This design was run with modified .lib files in place of the original ASAP7 PDK's. Gate delays, capacitances and power were changed (see the excerpt below), so these are not the results of the original ASAP7. The PDK's .lef, .gds and wire RC files are unchanged.

--- config.mk ---
export PLATFORM = asap7
export DESIGN_NAME = rgmii_rx_framer_flat
export DESIGN_NICKNAME = d
export VERILOG_FILES = /design/src/rtl/rgmii_rx_framer_if.sv /design/src/rtl/rgmii_rx_framer.sv /design/src/flat_wrapper.sv
export SDC_FILE = /design/constraint.sdc
export NUM_CORES = 1
export LEC_CHECK = 0
export BC_NLDM_LIB_FILES = /design/modified/asap7sc7p5t_AO_RVT_FF_nldm_211120.lib /design/modified/asap7sc7p5t_INVBUF_RVT_FF_nldm_220122.lib /design/modified/asap7sc7p5t_OA_RVT_FF_nldm_211120.lib /design/modified/asap7sc7p5t_SIMPLE_RVT_FF_nldm_211120.lib /design/modified/asap7sc7p5t_SEQ_RVT_FF_nldm_220123.lib
export CAP_MARGIN = 20
export CORE_UTILIZATION = 44
export CORNER = BC
export CTS_CLUSTER_DIAMETER = 10
export CTS_CLUSTER_SIZE = 20
export DETAILED_ROUTE_END_ITERATION = 10
export DONT_BUFFER_PORTS = 1
export SETUP_SLACK_MARGIN = 15.0
export SYNTH_ARGS = -nofsm -noshare
export SYNTH_HDL_FRONTEND = slang
export SYNTH_SLANG_ARGS = --single-unit
export TNS_END_PERCENT = 50
--- constraint.sdc ---
# times in ps, capacitances in fF
create_clock -name clk -period 480 [get_ports clk]
set_input_delay 0 -clock clk [delete_from_list [all_inputs] [get_ports clk]]
set_output_delay 0 -clock clk [all_outputs]
set_load 1 [all_outputs]
--- src/rtl/rgmii_rx_framer_if.sv ---
`default_nettype none
// ============================================================================
//  Module      : rgmii_rx_framer_if
//  Description : Byte stream from the RGMII receive framer to the MAC receive
//                path. There is no backpressure, so the stream is
//                valid/last/user only.
//                  m_data  [7:0]  payload byte, held while m_valid is low
//                  m_valid        one-cycle strobe per byte
//                  m_last         final byte of the frame (with m_valid)
//                  m_user         frame error, meaningful on the m_last beat
//                master = framer side, slave = consumer side.
//  Revision    : 1.0  initial release
// ============================================================================
interface rgmii_rx_framer_if;
    logic [7:0] m_data;
    logic       m_valid;
    logic       m_last;
    logic       m_user;

    modport master (output m_data, m_valid, m_last, m_user);
    modport slave  (input  m_data, m_valid, m_last, m_user);
endinterface
`default_nettype wire

--- src/rtl/rgmii_rx_framer.sv ---
`default_nettype none
// ============================================================================
//  Module      : rgmii_rx_framer
//  Description : Takes the rise/fall sample pairs from the RGMII DDR input
//                stage. It rebuilds bytes and RX_DV/RX_ER, strips the
//                preamble and SFD, and emits a valid/last/user byte stream.
//                Malformed frames are dropped. Between frames it decodes the
//                in-band link status and reports false carrier.
//  Ports       : clk, rst_n              clock, async active-low reset
//                rxd_rise/rxd_fall       low/high data nibble
//                rx_ctl_rise/rx_ctl_fall RX_DV / RX_DV^RX_ER
//                m_if (master)           output byte stream
//                frame_drop              pulse once per discarded frame
//                false_carrier           pulse on a false-carrier idle byte
//                link_up/link_speed/full_duplex  in-band status
//  Revision    : 1.0  initial release
// ============================================================================
module rgmii_rx_framer #(
    parameter int unsigned MIN_PREAMBLE = 1,
    parameter int unsigned MAX_PREAMBLE = 7
) (
    input  wire logic         clk,
    input  wire logic         rst_n,
    input  wire logic [3:0]   rxd_rise,
    input  wire logic [3:0]   rxd_fall,
    input  wire logic         rx_ctl_rise,
    input  wire logic         rx_ctl_fall,
    rgmii_rx_framer_if.master m_if,
    output logic              frame_drop,
    output logic              false_carrier,
    output logic              link_up,
    output logic [1:0]        link_speed,
    output logic              full_duplex
);

    localparam int              c_CNT_W   = $clog2(MAX_PREAMBLE + 2);
    localparam logic [c_CNT_W-1:0] c_MAX_CNT = c_CNT_W'(MAX_PREAMBLE);
    localparam logic [c_CNT_W-1:0] c_MIN_CNT = c_CNT_W'(MIN_PREAMBLE);
    localparam logic [c_CNT_W-1:0] c_ONE     = c_CNT_W'(1);
    localparam logic [7:0]      c_PRE     = 8'h55;
    localparam logic [7:0]      c_SFD     = 8'hD5;
    localparam logic [7:0]      c_FCARR   = 8'h0E;

    typedef enum logic [1:0] {
        S_IDLE     = 2'd0,
        S_PREAMBLE = 2'd1,
        S_PAYLOAD  = 2'd2,
        S_DROP     = 2'd3
    } state_t;

    // Registered decode of the DDR pair
    logic [7:0]         r_byte;
    logic               r_dv;
    logic               r_er;

    state_t             r_state, w_state_next;
    logic [c_CNT_W-1:0] r_cnt, w_cnt_next;
    logic [7:0]         r_hold;
    logic               r_hold_vld;
    logic               r_sticky;
    logic [7:0]         r_data_q;     // last emitted byte, keeps m_data stable
    logic               r_link_up;
    logic [1:0]         r_link_speed;
    logic               r_full_duplex;

    logic               w_load;       // capture decode byte into hold register
    logic               w_frame_end;  // payload ended, clear hold and sticky
    logic               w_emit;
    logic               w_last;
    logic               w_user;
    logic               w_drop;

    always_ff @(posedge clk or negedge rst_n) begin
        if (!rst_n) begin
            r_byte <= 8'h00;
            r_dv   <= 1'b0;
            r_er   <= 1'b0;
        end else begin
            r_byte <= {rxd_fall, rxd_rise};
            r_dv   <= rx_ctl_rise;
            r_er   <= rx_ctl_rise ^ rx_ctl_fall;
        end
    end

    always_ff @(posedge clk or negedge rst_n) begin
        if (!rst_n) begin
            r_state <= S_IDLE;
            r_cnt   <= '0;
        end else begin
            r_state <= w_state_next;
            r_cnt   <= w_cnt_next;
        end
    end

    always_comb begin
        w_state_next = r_state;
        w_cnt_next   = r_cnt;
        w_load       = 1'b0;
        w_frame_end  = 1'b0;
        w_emit       = 1'b0;
        w_last       = 1'b0;
        w_user       = 1'b0;
        w_drop       = 1'b0;
        case (r_state)
            S_IDLE: begin
                if (r_dv) begin
                    if (r_byte == c_PRE) begin
                        w_cnt_next   = c_ONE;
                        w_state_next = (c_ONE > c_MAX_CNT) ? S_DROP : S_PREAMBLE;
                    end else if (r_byte == c_SFD && MIN_PREAMBLE == 0) begin
                        w_state_next = S_PAYLOAD;
                    end else begin
                        w_state_next = S_DROP;
                    end
                end
            end
            S_PREAMBLE: begin
                if (!r_dv) begin
                    w_drop       = 1'b1;
                    w_state_next = S_IDLE;
                end else if (r_er) begin
                    w_state_next = S_DROP;
                end else if (r_byte == c_PRE) begin
                    if (r_cnt >= c_MAX_CNT) begin
                        w_state_next = S_DROP;
                    end else begin
                        w_cnt_next = r_cnt + c_ONE;
                    end
                end else if (r_byte == c_SFD && r_cnt >= c_MIN_CNT) begin
                    w_state_next = S_PAYLOAD;
                end else begin
                    w_state_next = S_DROP;
                end
            end
            S_PAYLOAD: begin
                if (r_dv) begin
                    // Held byte goes out only now that a successor exists
                    w_load = 1'b1;
                    w_emit = r_hold_vld;
                end else begin
                    w_frame_end  = 1'b1;
                    w_state_next = S_IDLE;
                    if (r_hold_vld) begin
                        w_emit = 1'b1;
                        w_last = 1'b1;
                        w_user = r_sticky;
                    end else begin
                        w_drop = 1'b1;
                    end
                end
            end
            S_DROP: begin
                if (!r_dv) begin
                    w_drop       = 1'b1;
                    w_state_next = S_IDLE;
                end
            end
            default: w_state_next = S_IDLE;
        endcase
    end

    always_ff @(posedge clk or negedge rst_n) begin
        if (!rst_n) begin
            r_hold     <= 8'h00;
            r_hold_vld <= 1'b0;
            r_sticky   <= 1'b0;
            r_data_q   <= 8'h00;
        end else begin
            if (w_load) begin
                r_hold     <= r_byte;
                r_hold_vld <= 1'b1;
                if (r_er) begin
                    r_sticky <= 1'b1;
                end
            end
            if (w_frame_end) begin
                r_hold_vld <= 1'b0;
                r_sticky   <= 1'b0;
            end
            if (w_emit) begin
                r_data_q <= r_hold;
            end
        end
    end

    // Every state returns to IDLE on dv=0, so a clean idle byte is always
    // in-band status regardless of the current state.
    always_ff @(posedge clk or negedge rst_n) begin
        if (!rst_n) begin
            r_link_up     <= 1'b0;
            r_link_speed  <= 2'b00;
            r_full_duplex <= 1'b0;
        end else if (!r_dv && !r_er) begin
            r_link_up     <= r_byte[0];
            r_link_speed  <= r_byte[2:1];
            r_full_duplex <= r_byte[3];
        end
    end

    assign m_if.m_valid  = w_emit;
    assign m_if.m_last   = w_last;
    assign m_if.m_user   = w_user;
    assign m_if.m_data   = w_emit ? r_hold : r_data_q;
    assign frame_drop    = w_drop;
    assign false_carrier = !r_dv && r_er && (r_byte == c_FCARR);
    assign link_up       = r_link_up;
    assign link_speed    = r_link_speed;
    assign full_duplex   = r_full_duplex;

endmodule
`default_nettype wire

--- src/flat_wrapper.sv ---
// flat-port wrapper written by rule: the top's interface ports become plain ports
module rgmii_rx_framer_flat 
#(
    parameter int unsigned MIN_PREAMBLE = 1,
    parameter int unsigned MAX_PREAMBLE = 7
)
  (clk, rst_n, rxd_rise, rxd_fall, rx_ctl_rise, rx_ctl_fall, frame_drop, false_carrier, link_up, link_speed, full_duplex, m_if_m_data, m_if_m_valid, m_if_m_last, m_if_m_user);
  rgmii_rx_framer_if m_if_i ();
  input  wire logic clk;
  input  wire logic rst_n;
  input  wire logic [3:0] rxd_rise;
  input  wire logic [3:0] rxd_fall;
  input  wire logic rx_ctl_rise;
  input  wire logic rx_ctl_fall;
  output logic frame_drop;
  output logic false_carrier;
  output logic link_up;
  output logic [1:0] link_speed;
  output logic full_duplex;
  output wire logic [$bits(m_if_i.m_data)-1:0] m_if_m_data;
  output wire logic [$bits(m_if_i.m_valid)-1:0] m_if_m_valid;
  output wire logic [$bits(m_if_i.m_last)-1:0] m_if_m_last;
  output wire logic [$bits(m_if_i.m_user)-1:0] m_if_m_user;
  assign m_if_m_data = m_if_i.m_data;
  assign m_if_m_valid = m_if_i.m_valid;
  assign m_if_m_last = m_if_i.m_last;
  assign m_if_m_user = m_if_i.m_user;
  rgmii_rx_framer #(.MIN_PREAMBLE(MIN_PREAMBLE), .MAX_PREAMBLE(MAX_PREAMBLE)) u_core (.clk(clk), .rst_n(rst_n), .rxd_rise(rxd_rise), .rxd_fall(rxd_fall), .rx_ctl_rise(rx_ctl_rise), .rx_ctl_fall(rx_ctl_fall), .m_if(m_if_i), .frame_drop(frame_drop), .false_carrier(false_carrier), .link_up(link_up), .link_speed(link_speed), .full_duplex(full_duplex));
endmodule
--- asap7_excerpts/config.mk ---
# Some lines of asap7/config.mk
# The design's config.mk overrides what is set with ?=.
export DONT_USE_CELLS          = *x1p*_ASAP7* *xp*_ASAP7*
export DONT_USE_CELLS          += SDF* ICG*
export IO_PLACER_H             ?= M4
export IO_PLACER_V             ?= M5
export MIN_ROUTING_LAYER       ?= M2
export MIN_CLK_ROUTING_LAYER   ?= M4
export MAX_ROUTING_LAYER       ?= M7
--- asap7_excerpts/tech.lef ---
# Some lines of asap7/lef/asap7_tech_1x_201209.lef
LAYER M1
  TYPE ROUTING ;
  DIRECTION VERTICAL ;
  PITCH 0.036 ;
  WIDTH 0.018 ;
END M1
LAYER M2
  TYPE ROUTING ;
  DIRECTION HORIZONTAL ;
  WIDTH 0.018 ;
  PITCH 0.045 0.036 ;
END M2
LAYER M3
  TYPE ROUTING ;
  DIRECTION VERTICAL ;
  PITCH 0.036 ;
  WIDTH 0.018 ;
END M3
LAYER M4
  TYPE ROUTING ;
  DIRECTION HORIZONTAL ;
  PITCH 0.048 ;
  WIDTH 0.024 ;
END M4
LAYER M5
  TYPE ROUTING ;
  DIRECTION VERTICAL ;
  PITCH 0.048 ;
  WIDTH 0.024 ;
END M5
LAYER M6
  TYPE ROUTING ;
  DIRECTION HORIZONTAL ;
  PITCH 0.064 ;
  WIDTH 0.032 ;
END M6
LAYER M7
  TYPE ROUTING ;
  DIRECTION VERTICAL ;
  PITCH 0.064 ;
  WIDTH 0.032 ;
  TYPE ROUTING ;
  DIRECTION VERTICAL ;
END M7
# Some lines of asap7/lef/asap7sc7p5t_28_R_1x_220121a.lef
SITE asap7sc7p5t
  CLASS CORE ;
  SIZE 0.054 BY 0.270 ;
END asap7sc7p5t
--- asap7_excerpts/setRC.tcl ---
# Some lines of asap7/setRC.tcl
# kohm/um and fF/um, for estimates until the routed wires are extracted.
set_layer_rc -layer M2 -resistance 4.62311E-02 -capacitance 1.84542E-01
set_layer_rc -layer M3 -resistance 3.63251E-02 -capacitance 1.53955E-01
set_layer_rc -layer M4 -resistance 2.03083E-02 -capacitance 1.89434E-01
set_layer_rc -layer M5 -resistance 1.93005E-02 -capacitance 1.71593E-01
set_layer_rc -layer M6 -resistance 1.18619E-02 -capacitance 1.76146E-01
set_layer_rc -layer M7 -resistance 1.25311E-02 -capacitance 1.47030E-01
set_wire_rc -signal -resistance 3.23151E-02 -capacitance 1.73323E-01
set_wire_rc -clock -resistance 5.13971E-02 -capacitance 1.44549E-01
--- asap7_excerpts/modified/cells.lib ---
/* modified .lib (not the original values) */
/* An excerpt, not the whole library; the values are the modified ones that the flow read. Cells:
   for some kinds of gate, the type with the most instances after synthesis of the first run. Some
   cells of the worst setup path after layout of the first run are included. Some of that path's
   arcs have their delay table, with only the index points near the path's slews and loads. Of an
   arc's conditions, only those that set its delay on the path are kept. Further tables are
   examples, with their first few index points only. Units and nominal conditions, the same in each
   file, are given once. Everything else is left out. */
/* /design/modified/asap7sc7p5t_AO_RVT_FF_nldm_211120.lib (modified) */
library (asap7sc7p5t_AO_RVT_FF_nldm_211120) {
  delay_model : table_lookup;
  capacitive_load_unit (1,ff);
  leakage_power_unit : "1pW";
  time_unit : "1ps";
  voltage_unit : "1V";
  nom_voltage : 0.77;
  lu_table_template (delay_template_7x7_x1) {
    variable_1 : input_net_transition;
    variable_2 : total_output_net_capacitance;
  }
  power_lut_template (power_template_7x7_x1) {
    variable_1 : input_transition_time;
    variable_2 : total_output_net_capacitance;
  }
  cell (AOI21x1_ASAP7_75t_R) {
    area : 0.11664;
    leakage_power () {
      value : 97.759;
    }
    pin (Y) {
      direction : output;
      function : "(!A1 * !B) + (!A2 * !B)";
      max_capacitance : 23.04;
      timing () {
        related_pin : "B";
        timing_sense : negative_unate;
        timing_type : combinational;
        when : "(A1 * !A2)";
        cell_rise (delay_template_7x7_x1) {
          index_1 ("10, 20");
          index_2 ("1.44, 2.88, 5.76");
          values ( \
            "12.7166, 17.0507, 25.6072", \
            "16.0715, 20.7429, 29.3379" \
          );
        }
      }
      internal_power () {
        related_pin : "B";
        when : "(!A1 * !A2)";
        rise_power (power_template_7x7_x1) {
          index_1 ("5, 10");
          index_2 ("0.36, 0.72, 1.44");
          values ( \
            "0.38976, 0.395498, 0.401462", \
            "0.383201, 0.386384, 0.392" \
          );
        }
      }
    }
    pin (A1) {
      direction : input;
      capacitance : 1.36377;
    }
    pin (A2) {
      direction : input;
      capacitance : 1.19875;
    }
    pin (B) {
      direction : input;
      capacitance : 1.36578;
    }
  }
}
/* /design/modified/asap7sc7p5t_INVBUF_RVT_FF_nldm_220122.lib (modified) */
library (asap7sc7p5t_INVBUF_RVT_FF_nldm_211120) {
  lu_table_template (delay_template_7x7_x1) {
    variable_1 : input_net_transition;
    variable_2 : total_output_net_capacitance;
  }
  cell (BUFx3_ASAP7_75t_R) {
    area : 0.08748;
    leakage_power () {
      value : 155.253;
    }
    pin (Y) {
      direction : output;
      function : "A";
      max_capacitance : 92.16;
      timing () {
        related_pin : "A";
        timing_sense : positive_unate;
        timing_type : combinational;
        cell_rise (delay_template_7x7_x1) {
          index_1 ("5, 10");
          index_2 ("1.44, 2.88, 5.76");
          values ( \
            "13.5709, 15.5267, 18.9171", \
            "15.3595, 17.2898, 20.6673" \
          );
        }
      }
    }
    pin (A) {
      direction : input;
      capacitance : 0.624162;
    }
  }
  cell (INVx1_ASAP7_75t_R) {
    area : 0.04374;
    leakage_power () {
      value : 48.5981;
    }
    pin (Y) {
      direction : output;
      function : "!A";
      max_capacitance : 46.08;
    }
    pin (A) {
      direction : input;
      capacitance : 0.74525;
    }
  }
  cell (INVx2_ASAP7_75t_R) {
    area : 0.05832;
    pin (Y) {
      direction : output;
      function : "!A";
      max_capacitance : 92.16;
      timing () {
        related_pin : "A";
        timing_sense : negative_unate;
        timing_type : combinational;
        cell_rise (delay_template_7x7_x1) {
          index_1 ("80, 160");
          index_2 ("2.88, 5.76, 11.52");
          values ( \
            "28.2299, 39.8063, 57.2005", \
            "38.3593, 54.0208, 77.538" \
          );
        }
      }
    }
    pin (A) {
      direction : input;
      capacitance : 1.43929;
    }
  }
}
/* /design/modified/asap7sc7p5t_OA_RVT_FF_nldm_211120.lib (modified) */
library (asap7sc7p5t_OA_RVT_FF_nldm_211120) {
  lu_table_template (delay_template_7x7_x1) {
    variable_1 : input_net_transition;
    variable_2 : total_output_net_capacitance;
  }
  cell (OA21x2_ASAP7_75t_R) {
    area : 0.10206;
    leakage_power () {
      value : 240.338;
    }
    pin (Y) {
      direction : output;
      function : "(A1 * B) + (A2 * B)";
      max_capacitance : 92.16;
      timing () {
        related_pin : "A1";
        timing_sense : positive_unate;
        timing_type : combinational;
        cell_rise (delay_template_7x7_x1) {
          index_1 ("5, 10");
          index_2 ("1.44, 2.88");
          values ( \
            "26.195, 30.4333", \
            "28.6426, 32.8819" \
          );
        }
      }
    }
    pin (A1) {
      direction : input;
      capacitance : 0.655458;
    }
    pin (A2) {
      direction : input;
      capacitance : 0.687399;
    }
    pin (B) {
      direction : input;
      capacitance : 0.6745;
    }
  }
}
/* /design/modified/asap7sc7p5t_SIMPLE_RVT_FF_nldm_211120.lib (modified) */
library (asap7sc7p5t_SIMPLE_RVT_FF_nldm_250407) {
  lu_table_template (delay_template_7x7) {
    variable_1 : input_net_transition;
    variable_2 : total_output_net_capacitance;
  }
  power_lut_template (power_template_7x7) {
    variable_1 : input_transition_time;
    variable_2 : total_output_net_capacitance;
  }
  cell (AND2x2_ASAP7_75t_R) {
    area : 0.08748;
    cell_leakage_power : 103.27;
    leakage_power () {
      value : 103.27;
    }
    pin (Y) {
      direction : output;
      function : "(A * B)";
      max_capacitance : 92.16;
      timing () {
        related_pin : "B";
        timing_sense : positive_unate;
        timing_type : combinational;
        cell_fall (delay_template_7x7) {
          index_1 ("40, 80");
          index_2 ("1.44, 2.88, 5.76");
          values ( \
            "36.7842, 40.4798, 46.6226", \
            "47.3928, 51.3753, 57.8381" \
          );
        }
      }
      internal_power () {
        related_pin : "B";
        rise_power (power_template_7x7) {
          index_1 ("5, 10");
          index_2 ("1.44, 2.88, 5.76");
          values ( \
            "0.710293, 0.734012, 0.756842", \
            "0.699553, 0.720286, 0.745426" \
          );
        }
      }
    }
    pin (A) {
      direction : input;
      capacitance : 0.520285;
    }
    pin (B) {
      direction : input;
      capacitance : 0.53085;
    }
  }
  cell (NAND2x1_ASAP7_75t_R) {
    area : 0.08748;
    cell_leakage_power : 129.981;
    leakage_power () {
      value : 129.981;
    }
    pin (Y) {
      direction : output;
      function : "(!A) + (!B)";
      max_capacitance : 46.08;
      timing () {
        related_pin : "A";
        timing_sense : negative_unate;
        timing_type : combinational;
        cell_rise (delay_template_7x7) {
          index_1 ("5, 10, 20");
          index_2 ("0.72, 1.44, 2.88");
          values ( \
            "12.4079, 15.6115, 21.8389", \
            "15.0304, 18.2531, 24.5229", \
            "19.6709, 23.5054, 30.0224" \
          );
        }
      }
    }
    pin (A) {
      direction : input;
      capacitance : 0.938713;
    }
    pin (B) {
      direction : input;
      capacitance : 0.940078;
    }
  }
  cell (NOR2x1_ASAP7_75t_R) {
    area : 0.08748;
    cell_leakage_power : 90.8283;
    leakage_power () {
      value : 90.8283;
    }
    pin (Y) {
      direction : output;
      function : "(!A * !B)";
      max_capacitance : 46.08;
      timing () {
        related_pin : "A";
        timing_sense : negative_unate;
        timing_type : combinational;
        cell_rise (delay_template_7x7) {
          index_1 ("5, 10, 20");
          index_2 ("0.72, 1.44");
          values ( \
            "12.2187, 15.6206", \
            "14.4134, 17.9239", \
            "17.241, 21.4264" \
          );
        }
      }
    }
    pin (A) {
      direction : input;
      capacitance : 1.04586;
    }
    pin (B) {
      direction : input;
      capacitance : 1.06002;
    }
  }
  cell (OR3x1_ASAP7_75t_R) {
    area : 0.08748;
    cell_leakage_power : 164.543;
    leakage_power () {
      value : 164.543;
    }
    pin (Y) {
      direction : output;
      function : "(A) + (B) + (C)";
      max_capacitance : 46.08;
      timing () {
        related_pin : "C";
        timing_sense : positive_unate;
        timing_type : combinational;
        cell_rise (delay_template_7x7) {
          index_1 ("40, 80, 160");
          index_2 ("11.52, 23.04, 46.08");
          values ( \
            "60.3533, 99.2874, 177.056", \
            "65.3497, 104.422, 182.178", \
            "71.1577, 110.206, 188.118" \
          );
        }
      }
    }
    pin (A) {
      direction : input;
      capacitance : 0.549104;
    }
    pin (B) {
      direction : input;
      capacitance : 0.515077;
    }
    pin (C) {
      direction : input;
      capacitance : 0.542865;
    }
  }
  cell (TIEHIx1_ASAP7_75t_R) {
    area : 0.04374;
    cell_leakage_power : 1.27132;
    leakage_power () {
      value : 1.27132;
    }
    pin (H) {
      direction : output;
      function : "1";
    }
  }
  cell (XOR2x2_ASAP7_75t_R) {
    area : 0.16038;
    cell_leakage_power : 184.532;
    leakage_power () {
      value : 184.532;
    }
    pin (Y) {
      direction : output;
      function : "(A * !B) + (!A * B)";
      max_capacitance : 92.16;
      timing () {
        related_pin : "A";
        timing_sense : non_unate;
        timing_type : combinational;
        cell_rise (delay_template_7x7) {
          index_1 ("5, 10, 20");
          index_2 ("1.44, 2.88, 5.76");
          values ( \
            "23.9403, 26.6197, 31.1807", \
            "25.461, 28.1447, 32.7048", \
            "28.1058, 30.7917, 35.3546" \
          );
        }
      }
    }
    pin (A) {
      direction : input;
      capacitance : 0.985868;
    }
    pin (B) {
      direction : input;
      capacitance : 1.07092;
    }
  }
}
/* /design/modified/asap7sc7p5t_SEQ_RVT_FF_nldm_220123.lib (modified) */
library (asap7sc7p5t_SEQ_RVT_FF_nldm_220123) {
  lu_table_template (delay_template_7x7) {
    variable_1 : input_net_transition;
    variable_2 : total_output_net_capacitance;
  }
  power_lut_template (passive_power_template_7x1) {
    variable_1 : input_transition_time;
  }
  cell (DFFASRHQNx1_ASAP7_75t_R) {
    area : 0.37908;
    leakage_power () {
      value : 205.925;
    }
    pin (QN) {
      direction : output;
      function : "IQN";
      max_capacitance : 46.08;
      timing () {
        related_pin : "CLK";
        timing_sense : non_unate;
        timing_type : rising_edge;
        cell_fall (delay_template_7x7) {
          index_1 ("10, 20, 40");
          index_2 ("5.76, 11.52");
          values ( \
            "106.582, 135.167", \
            "111.743, 140.323", \
            "119.371, 147.968" \
          );
        }
      }
    }
    pin (CLK) {
      direction : input;
      capacitance : 0.573593;
      internal_power () {
        when : "(!D * !RESETN * !SETN * !QN)";
        rise_power (passive_power_template_7x1) {
          index_1 ("5, 10, 20");
          values ( \
            "0.418125, 0.412075, 0.406215" \
          );
        }
      }
    }
    pin (D) {
      direction : input;
      capacitance : 0.710709;
    }
    pin (RESETN) {
      direction : input;
      capacitance : 0.915316;
    }
    pin (SETN) {
      direction : input;
      capacitance : 1.32748;
    }
    ff (IQN,IQNN) {
      clear : "!SETN";
      clocked_on : "CLK";
      next_state : "!D";
      preset : "!RESETN";
    }
  }
}
(results with the modified .lib)
* Word-level counts from Yosys, hierarchy flattened
Cells that the tools add are included.
Storage, ports and cells: bits in registers 38, bits of input ports 12, output and inout port bits 17, logic and storage cells 82
Cells by class: add/sub/neg operators 1, order comparisons 2, equal/unequal tests 14, muxes and demuxes 37, bitwise gates (word level) 1, reduce and logical (&&, ||, !) cells 15
Operator list (count):
- 4-bit 2-to-1 mux | 6
- 1-bit 2-to-1 mux | 20
- 2-bit 2-to-1 mux | 7
- 8-bit by 4-bit == test with 1-bit output, second input constant | 1
- 8-bit by 7-bit == test with 1-bit output, second input constant | 1
- 8-bit == test, second input constant | 1
- 8-bit 2-to-1 mux | 1
- 2-bit by 1-bit != test with 1-bit output, second input constant | 4
- 4-bit case mux with 2 select lines | 1
- 7-bit AND reduction | 1
- 2-bit != test, second input constant | 3
- 2-bit case mux with 3 select lines | 1
- 2-bit nonzero test | 3
- 5-bit != test, second input constant | 1
- 4-bit by 1-bit adder with 4-bit output, second input constant | 1
- 2-bit == test, second input constant | 2
- 4-bit by 1-bit >= comparator with 1-bit output, second input constant | 1
- 4-bit by 3-bit >= comparator with 1-bit output, second input constant | 1
- 1-bit logical AND | 4
- 2-bit OR reduction | 2
- 3-bit AND reduction | 1
- 2-bit by 1-bit == test with 1-bit output, second input constant | 1
- 1-bit zero test | 2
- 2-bit zero test | 1
- other kinds (3) | 3

* Logic depth before layout (Yosys ltp)
Gate-level depths: netlist of the first run.
depth in word-level cells 7, depth in mapped cells 8

* Worst setup path after synthesis of the first run
Ideal clock, no wire load.
path kind register to register, start reg u_core.r_cnt[3], end reg u_core.r_cnt[1], setup time 33.9 ps, arrival time 244.3 ps, required time 446.1 ps, setup slack 201.8 ps, stages on the path, launching flop included 6, cells stage by stage DFFASRHQNx1 > AND2x4 > OA211x2 > AND5x2 > OA21x2 > OAI22x1
On the way: word-level cells in the longest chain between the ends 3
Ends and longest elaborated chain:
- start, declared | line rgmii_rx_framer.sv:57 | logic [c_CNT_W-1:0] r_cnt, w_cnt_next;
- start signal, assigned | line rgmii_rx_framer.sv:91 | r_cnt <= w_cnt_next;
- 4-bit by 3-bit >= comparator with 1-bit output | line rgmii_rx_framer.sv:124 | if (r_cnt >= c_MAX_CNT) begin
- 2-bit != test (no source line)
- 7-bit AND reduction (no source line)
No other way between the ends. A chain may end at the register's enable or synchronous reset.

* Worst setup path in the final report of the first run
start reg u_core.r_state[0], end out m_if_m_data[0]
On the way: word-level cells in the longest chain between the ends 3
Ends and longest elaborated chain:
- start, declared | line rgmii_rx_framer.sv:56 | state_t r_state, w_state_next;
- start signal, assigned | line rgmii_rx_framer.sv:90 | r_state <= w_state_next;
- 2-bit == test | line rgmii_rx_framer.sv:104 | case (r_state)
- 1-bit 2-to-1 mux | line rgmii_rx_framer.sv:104
- named net m_if_m_valid | line flat_wrapper.sv:21 | output wire logic [$bits(m_if_i.m_valid)-1:0] m_if_m_valid;
- 8-bit 2-to-1 mux | line rgmii_rx_framer.sv:203 | assign m_if.m_data = w_emit ? r_hold : r_data_q;
- end, declared | line flat_wrapper.sv:20 | output wire logic [$bits(m_if_i.m_data)-1:0] m_if_m_data;
The timed path passes the listed nets, and every way through them passes these cells.

* Use of the excerpt's cells after synthesis of the first run
Cells by type:
- DFFASRHQNx1 | count 38, total area 14.405 sq um
- AOI21x1 | count 17, total area 1.983 sq um
- INVx1 | count 15, total area 0.656 sq um
- AND2x2 | count 14, total area 1.225 sq um
- NAND2x1 | count 12, total area 1.050 sq um
- OA21x2 | count 8, total area 0.816 sq um
- NOR2x1 | count 5, total area 0.437 sq um
- OR3x1 | count 4, total area 0.350 sq um
- BUFx3 | count 3, total area 0.262 sq um
- INVx2 | count 2, total area 0.117 sq um
- XOR2x2 | count 1, total area 0.160 sq um
- TIEHIx1 | count 1, total area 0.044 sq um
- other types (12) | count 26, total area 3.251 sq um
- all cells | count 146, total area 24.757 sq um

* Worst setup path after layout of the first run, arc by arc
With extracted wires. A load is pins plus wire; the timer also models wire resistance, so a delay can differ from the table's value at that load.
Launch: path kind register to output, clock arrival at the launching flip-flop 47.6 ps
Arcs:
- DFFASRHQNx1 | arc CLK to QN, transitions rise to fall, wire delay to the input 0.0 ps, input slew 36.8 ps, fanout 7, load capacitance 6.67 fF, arc delay 122.3 ps
- INVx2 | arc A to Y, transitions fall to rise, wire delay to the input 0.7 ps, input slew 85.1 ps, fanout 7, load capacitance 5.01 fF, arc delay 37.2 ps
- OR3x1 | arc C to Y, transitions rise to rise, wire delay to the input 1.0 ps, input slew 48.9 ps, fanout 9, load capacitance 12.64 fF, arc delay 64.1 ps
- INVx2 | arc A to Y, transitions rise to fall, wire delay to the input 2.5 ps, input slew 105.0 ps, fanout 11, load capacitance 8.12 fF, arc delay 42.6 ps
- AND2x2 | arc B to Y, transitions fall to fall, wire delay to the input 1.3 ps, input slew 61.2 ps, fanout 1, load capacitance 1.38 fF, arc delay 42.2 ps
- AOI21x1 | arc B to Y, transitions fall to rise, wire delay to the input 0.1 ps, input slew 13.7 ps, fanout 2, load capacitance 2.40 fF, arc delay 16.8 ps
End of the path: arrival time 378.9 ps, required time 480.0 ps, setup slack 101.1 ps

(results with the modified .lib)
==> flow_metrics.py, run 1 <==
metrics = {
    "layout": {
        "antenna_cells_inserted": 0,
        "fin_cells": 303,
        "final_net_count": 260,
        "drive_gt1_share_pct": 42.17,
        "layout_common_cells": "BUFx2, DFFASRHQNx1, TIEHIx1",
        "areaGrowthSynthToFinish_pct": 34.04,
        "num-fill-cells": 266,
        "final_common_cell": "BUFx2",
    },
    "timing": {
        "setup_total_negative_slack_ps": 0,
        "finalSetupViolCount": 0,
        "grt_setup_unrepaired": "no",
        "clock.fmax_mhz": 2639,
        "holdWs_ps": -3.471,
        "timing.final.hold_violations": 3,
        "timing.final.crit_share_pct": 78.93,
        "final_period_minus_worst_setup_slack_ps": 378.9,
        "tightestPinTransition_ps": 166.8,
        "slew_violations": 0,
        "fin_skew_ps": 4.187,
        "slew_headroom_pct": 47.88,
    },
    "min_path": {
        "timing.hold.worst.class": "input port to asynchronous set/reset pin",
    },
    "yosys": {
        "synth-seq-area-share_pct": 58.19,
        "synth_compound_area_share_pct": 15.19,
        "synth_warn": 1,
        "synthCells": 146,
        "dominant_combinational_cell_family_by_area_after_synthesis": "simple AND/OR/NAND/NOR gates",
        "yosys.area_share.xor_xnor_pct": 0.6478,
        "syn_area_per_cell_um2": 0.1696,
        "synthAdderAreaFrac_pct": 0,
        "mappedNetlistArea_um2": 24.76,
        "ys_types": 24,
        "postSynthRegisterBits": 38,
        "synth_simple_gate_area_share_pct": 20.14,
    },
    "detailed_routing": {
        "route.vias.total": 1689,
        "totalWireLength_um": 465,
        "vias_per_cell": 5.574,
        "initialDrtViolationCount": 66,
        "drt.antenna.violating_nets": 0,
        "remaining_drc_errors": 0,
        "drt-wirelength-per-cell_um": 1.535,
        "firstDrtPassIters": 4,
    },
    "job": {
        "number_of_max_cap_violations": 0,
    },
    "floorplan": {
        "die_w_um": 9.501,
        "floorplan.rows": 27,
        "design.core.area_um2": 54.33,
        "dieHeight_um": 9.501,
        "pin_count": 29,
        "floorplan.die_area_um2": 90.27,
        "initial_core_utilization_pct": 45.57,
    },
    "power_and_ir_drop": {
        "power_leakage_nw": 19.29,
        "fin_total_pwr_w": 0.0003628,
        "power_density_nw_per_um2": 10930,
        "vdd_ir_drop_max_uv": 2611,
    },
    "critical_path": {
        "critical_path_peak_fanout": 11,
        "critPathMaxStageDelay_ps": 122,
        "crit_type": "flop to primary output",
        "r2r_cells": 5,
        "crit_slowest_cell": "DFFASRHQNx1",
        "series_of_cell_instances_along_the_critical_path": "INVx2 -> OR3x1 -> INVx2 -> AND2x2 -> AOI21x1",
        "required_ps": 480,
        "critPathArrivalTime_ps": 379,
        "timing.critical_path.from_type": "flop",
        "critPathCaptureType": "primary output",
        "critical_path.most_common_cell": "INVx2",
    },
    "cts": {
        "clock_sink_count": 38,
        "cts_resized": 0,
        "cts_setup_buffers": 0,
        "total_cts_buffers": 5,
        "maximum_count_of_clock_buffers_along_a_single_path": 2,
        "root_buffer_cell": "BUFx2",
        "clk_latency_ps": 48,
        "cts_htree_levels": 2,
        "path_clk_slew_ps": 37,
        "cts_tree": "done",
        "cts.hold.buffers_added": 64,
    },
    "global_route": {
        "grt_usage_pct": 6.960,
        "largest_net_degree_at_the_start_of_global_routing": 39,
        "globalRouteOverflowTotal": 0,
        "global_route_wire_length_before_repair_um": 778,
        "number_of_global_route_vias_before_repair": 1614,
    },
    "placed_design": {
        "detailed_place_hpwl_um": 302.6,
        "port_buffer_cells": 0,
        "dpl.cell_count": 231,
        "finalWeightedCongestion": 0.5101,
    },
    "run_status": {
        "failed_checks": "negative hold slack",
        "outcome": "finished, violations left",
    },
}
[routing by layer]
layer | up-vias | routed length [um] | share of wire (%) | global-route usage, %
M6 | 0 | 0 | 0 | 0
M5 | 0 | 16 | 3.4 | 2.015
M3 | 81 | 230 | 49 | 13.94
M1 | 648 | - | - | -
M7 | - | 0 | 0 | 0
M4 | 16 | 46 | 9.9 | 3.307
M2 | 944 | 172 | 37 | 14.84
[per-stage QoR]
| step | util (%) | setup WS, ps | area [um^2] |
|---|---|---|---|
| after floorplan | - | 201.8 | 26.38 |
| after global placement | 50.46 | 142.7 | 27.41 |
| after detailed placement | 50.46 | 136.4 | 27.41 |
| after CTS | 61.08 | 104.4 | 33.18 |
| after global routing | 61.08 | 86.52 | 33.18 |
| final | 61.08 | 101.1 | 33.18 |
[state kept, by name, indices dropped and copies added, names as in the netlist]
name	flops
u_core.r_byte	8
u_core.r_data_q	8
u_core.r_hold	8
u_core.r_cnt	4
u_core.link_speed	2
u_core.r_state	2
u_core.full_duplex	1
u_core.link_up	1
u_core.r_dv	1
u_core.r_er	1
u_core.r_hold_vld	1
u_core.r_sticky	1
[cells in the mapped netlist]
library cell  count  area, um^2
AND2x2           14       1.225
AO21x1            1     0.08748
DFFASRHQNx1      38       14.41
XOR2x2            1      0.1604
BUFx2             3      0.2187
NOR2x1            5      0.4374
AOI21x1          17       1.983
AND3x1            6      0.5249
OA211x2           3      0.3499
OA21x2            8      0.8165
AO31x2            1      0.2333
OAI22x1           2      0.2916
BUFx6f            1      0.1458
NAND2x1          12       1.050
TIEHIx1           1     0.04374
AND4x1            2      0.2041
AND5x1            3      0.3499
BUFx3             3      0.2624
INVx1            15      0.6561
AND2x4            1      0.1458
INVx2             2      0.1166
OR5x1             1      0.1166
AND5x2            2      0.5832
OR3x1             4      0.3499
[worst paths after layout]
kind | start | endpoint | slack, ps
worst min-delay path | rst_n | u_core.r_cnt[3]$_DFFE_PN0P_ | -3
max in group asynchronous | rst_n | u_core.r_hold[3]$_DFFE_PN0P_ | 429
worst max register to register | u_core.r_state[0]$_DFFE_PN0P_ | u_core.r_data_q[0]$_DFF_PN0_ | 126
worst min register to register | u_core.r_data_q[4]$_DFF_PN0_ | u_core.r_data_q[4]$_DFF_PN0_ | 67
min in group clk | rxd_fall[1] | u_core.r_byte[5]$_DFF_PN0_ | 6
worst max-delay path | u_core.r_state[0]$_DFFE_PN0P_ | m_if_m_data[0] | 101
[logic make-up after synthesis]
group | after synthesis
AND/OR/NAND/NOR | 50
flip-flops | 38
AO/OA/AOI/OAI | 32
buffers and inverters | 24
XOR/XNOR | 1
other | 1
[where the power goes]
part / switching [W] / internal (W) / total, W
Combinational: 0.0000279 / 0.0000353 / 0.0000633
Clock: 0.0000482 / 0.0000837 / 0.000132
Sequential: 0.0000139 / 0.000154 / 0.000168
[critical path: cells and delay by family (launching register included)]
kind                   cells  cell delay (ps)
buffers and inverters      2               80
AOI/OAI and AO/OA          1               17
and+or+nand+nor            2              106
DFF                        1              122
[cell type report]
type	instances	area (um^2)	area share (%)
Timing Repair Buffer	65	4.753	14.32
Sequential cell	38	14.41	43.41
Multi-Input combinational cell	83	8.908	26.85
Clock buffer	7	1.006	3.032
Inverter	17	0.7727	2.329
Clock inverter	1	0.1021	0.3076
Tie cell	38	1.662	5.009
Tap cell	54	1.575	4.745
Note: power is estimated with default switching activity, not from simulation.
==> inputs of run 2 (changes only) <==
Settings changed: ABC_AREA set to 1.
Clock period 480 ps to 310 ps, I/O delays scaled along.
(results with the modified .lib)
==> run 2 against run 1 <==
  * The run still ends with negative hold slack unresolved
  * Worst setup slack got worse by 80 ps
  * Count of clock-buffer cells in the layout decreased by 1
  * First-iteration DRC count decreased by 12%
  * Synthesized area increased by 7.2%
  * Final area increased by 6.4%
  * Clock skew increased by 1.6 ps
  * Largest cell class unchanged
==> flow_metrics.py, run 2 <==
metrics = {
    "run_status": {
        "outcome": "finished, violations left",
        "failed_checks": "negative hold slack",
    },
    "critical_path": {
        "crit_buf_inv": 1,
        "series_of_cell_instances_along_the_critical_path": "AND2x2 -> NAND3x2 -> NOR2x2 -> BUFx3 -> AOI21x1 -> AO21x1",
        "required_ps": 335,
        "timing.critical_path.from_type": "flop",
        "critPathArrivalTime_ps": 314,
        "critPathMaxStageDelay_ps": 99,
        "path_delay_family": "flip-flops",
        "critical_path_peak_fanout": 5,
        "critPathCaptureType": "flop",
        "crit_slowest_cell": "DFFASRHQNx1",
        "crit_type": "flop to flop",
    },
    "layout": {
        "drive_gt1_share_pct": 34.95,
        "layout_common_cells": "BUFx2, DFFASRHQNx1, TIEHIx1",
        "antenna_cells_inserted": 0,
        "final_common_cell": "BUFx2",
        "final_net_count": 300,
        "areaGrowthSynthToFinish_pct": 33.02,
        "reg.largest.list": "u_core.r_byte x8, u_core.r_data_q x8, u_core.r_hold x8",
        "finalInstanceArea_um2": 35.30,
    },
    "yosys": {
        "cells_taking_the_most_area_after_synthesis": "DFFASRHQNx1, AO21x1, NOR2x1, INVx1, NAND2x1",
        "postSynthRegisterBits": 38,
        "syn_area_per_cell_um2": 0.1499,
        "mappedNetlistArea_um2": 26.54,
        "synth.largest_area_cell": "DFFASRHQNx1",
        "synth_warn": 1,
        "synth.top_cells.by_count": "DFFASRHQNx1, INVx1, AO21x1",
        "synth_largest_type_area_fraction_pct": 54.29,
        "yosys.cell_count.top_type": "DFFASRHQNx1",
        "commonest_register_cell_after_synthesis": "DFFASRHQNx1",
        "synth-seq-area-share_pct": 54.29,
        "synthCells": 177,
        "asyncSetResetFlopFracSynth_pct": 100.0,
        "ys_types": 26,
    },
    "timing": {
        "slew_violations": 0,
        "final_period_minus_worst_setup_slack_ps": 289.3,
        "grt_setup_unrepaired": "yes",
        "fin_skew_ps": 5.823,
        "holdWs_ps": -1.926,
        "timing.final.crit_share_pct": 93.33,
        "timing.final.hold_violations": 1,
        "slew_headroom_pct": 48.18,
        "setup_total_negative_slack_ps": 0,
        "tightestPinTransition_ps": 165.8,
        "finalSetupViolCount": 0,
        "clock.fmax_mhz": 3457,
    },
    "detailed_routing": {
        "vias_per_cell": 5.275,
        "drt-wirelength-per-cell_um": 1.400,
        "firstDrtPassIters": 4,
        "totalWireLength_um": 483,
        "initialDrtViolationCount": 58,
        "drt.antenna.violating_nets": 0,
        "route.vias.total": 1820,
        "remaining_drc_errors": 0,
    },
    "cts": {
        "path_clk_slew_ps": 37,
        "maximum_count_of_clock_buffers_along_a_single_path": 2,
        "total_cts_buffers": 5,
        "cts_htree_levels": 2,
        "clock_sink_count": 38,
        "clk_latency_ps": 48,
        "root_buffer_cell": "BUFx2",
        "cts_tree": "done",
    },
    "global_route": {
        "grt_usage_pct": 6.541,
        "globalRouteOverflowTotal": 0,
        "number_of_global_route_vias_before_repair": 1818,
        "global_route_wire_length_before_repair_um": 807,
        "largest_net_degree_at_the_start_of_global_routing": 39,
    },
    "floorplan": {
        "dieHeight_um": 9.765,
        "floorplan.die_area_um2": 95.36,
        "floorplan.rows": 28,
        "design.core.area_um2": 58.38,
        "die_w_um": 9.765,
        "pin_count": 29,
        "initial_core_utilization_pct": 45.46,
    },
    "placed_design": {
        "finalWeightedCongestion": 0.4953,
        "port_buffer_cells": 0,
        "placed_cell_area_um2": 29.71,
        "detailed_place_hpwl_um": 315,
    },
    "power_and_ir_drop": {
        "power_leakage_nw": 20.84,
        "vdd_ir_drop_max_uv": 4535,
        "power_density_nw_per_um2": 21090,
    },
    "job": {
        "number_of_max_cap_violations": 0,
    },
    "min_path": {
        "timing.hold.worst.class": "input port to asynchronous set/reset pin",
    },
}
[run 2: cell types whose count changed after synthesis, moves of 4 or more]
| cell | change |
|---|---|
| OA21x2 | -4 |
| AO21x1 | +25 |
| NOR2x1 | +19 |
| INVx1 | +13 |
| AND2x2 | -9 |
| AOI21x1 | -11 |
[run 2: final timing paths]
kind                                                   from  cells after the start                             to  slack, ps
worst max-delay path             u_core.r_byte[1]$_DFF_PN0_                      6  u_core.r_state[1]$_DFFE_PN0P_         21
worst min-delay path                                  rst_n                      5     u_core.r_byte[5]$_DFF_PN0_         -2
worst max register to register   u_core.r_byte[1]$_DFF_PN0_                      6  u_core.r_state[1]$_DFFE_PN0P_         21
worst min register to register  u_core.r_cnt[1]$_DFFE_PN0P_                      2    u_core.r_cnt[1]$_DFFE_PN0P_         86
max in group asynchronous                             rst_n                      5  u_core.r_state[1]$_DFFE_PN0P_        257
min in group clk                                rxd_fall[0]                      6     u_core.r_byte[4]$_DFF_PN0_          6
[run 2: area by class of cell]
type,instances,area (um^2)
Clock buffer,6,0.5103
Tie cell,38,1.662
Timing Repair Buffer,74,5.540
Multi-Input combinational cell,101,9.987
Tap cell,56,1.633
Sequential cell,38,14.41
Fill cell,305,23.08
Clock inverter,2,0.1458
Inverter,30,1.414
[run 2: tightest hold or removal path, stage by stage]
cell	delay [ps]
BUFx2	11
BUFx2	13
BUFx2	13
BUFx2	14
BUFx2	61
[run 2: what timing repair did]
| item | CTS | global route |
|---|---|---|
| gates resized for setup | 0 | 0 |
| pin swaps | 0 | 0 |
| endpoints found under the setup margin | 1 | 3 |
| endpoints found under the hold margin | 48 | 0 |
| hold buffers | 64 | 0 |
| setup buffers | 1 | 2 |
[run 2: routing by layer]
layer	track usage, %	vias to the layer above	share of wire, %	routed length, um
M3	13.50	91	51	246
M5	2.067	0	3.1	15
M6	0	0	0	0
M7	0	-	0	0
M2	13.05	979	35	171
M4	3.374	19	10	50
M1	-	731	-	-
[run 2: report_power, final]
| part | switching, W | internal, W | total [W] |
|---|---|---|---|
| combinational | 0.000146 | 0.000153 | 0.000299 |
| clock | 0.0000695 | 0.0000571 | 0.000127 |
| sequential | 0.0000273 | 0.000291 | 0.000319 |
| total | 0.000243 | 0.000502 | 0.000745 |
[run 2: logic make-up (layout without fill, tap and decap cells)]
logic type,after synthesis,in the layout,share of synthesized area [%]
buffers and inverters,37,112,7.912
AO/OA/AOI/OAI,39,39,14.07
XOR/XNOR,1,1,0.6044
other,1,38,0.1648
AND/OR/NAND/NOR,61,61,22.97
flip-flops,38,38,54.29
[run 2: stage by stage]
step / util [%] / worst slack (ps) / total power (W) / hold WS [ps] / cells
6_report: 60.46 / 20.69 / 0.0007446 / -1.926 / 345
5_1_grt: 60.46 / 12.88 / 0.0007698 / 5.577 / 345
4_1_cts: 60.16 / 18.37 / 0.0007465 / 5.862 / 343
3_5_place_dp: 50.90 / 22.09 / 0.0005946 / -31.06 / 270
3_3_place_gp: 50.90 / 25.18 / 0.0005910 / -31.06 / 270
2_1_floorplan: - / 22.05 / 0.0005809 / -31.10 / 214
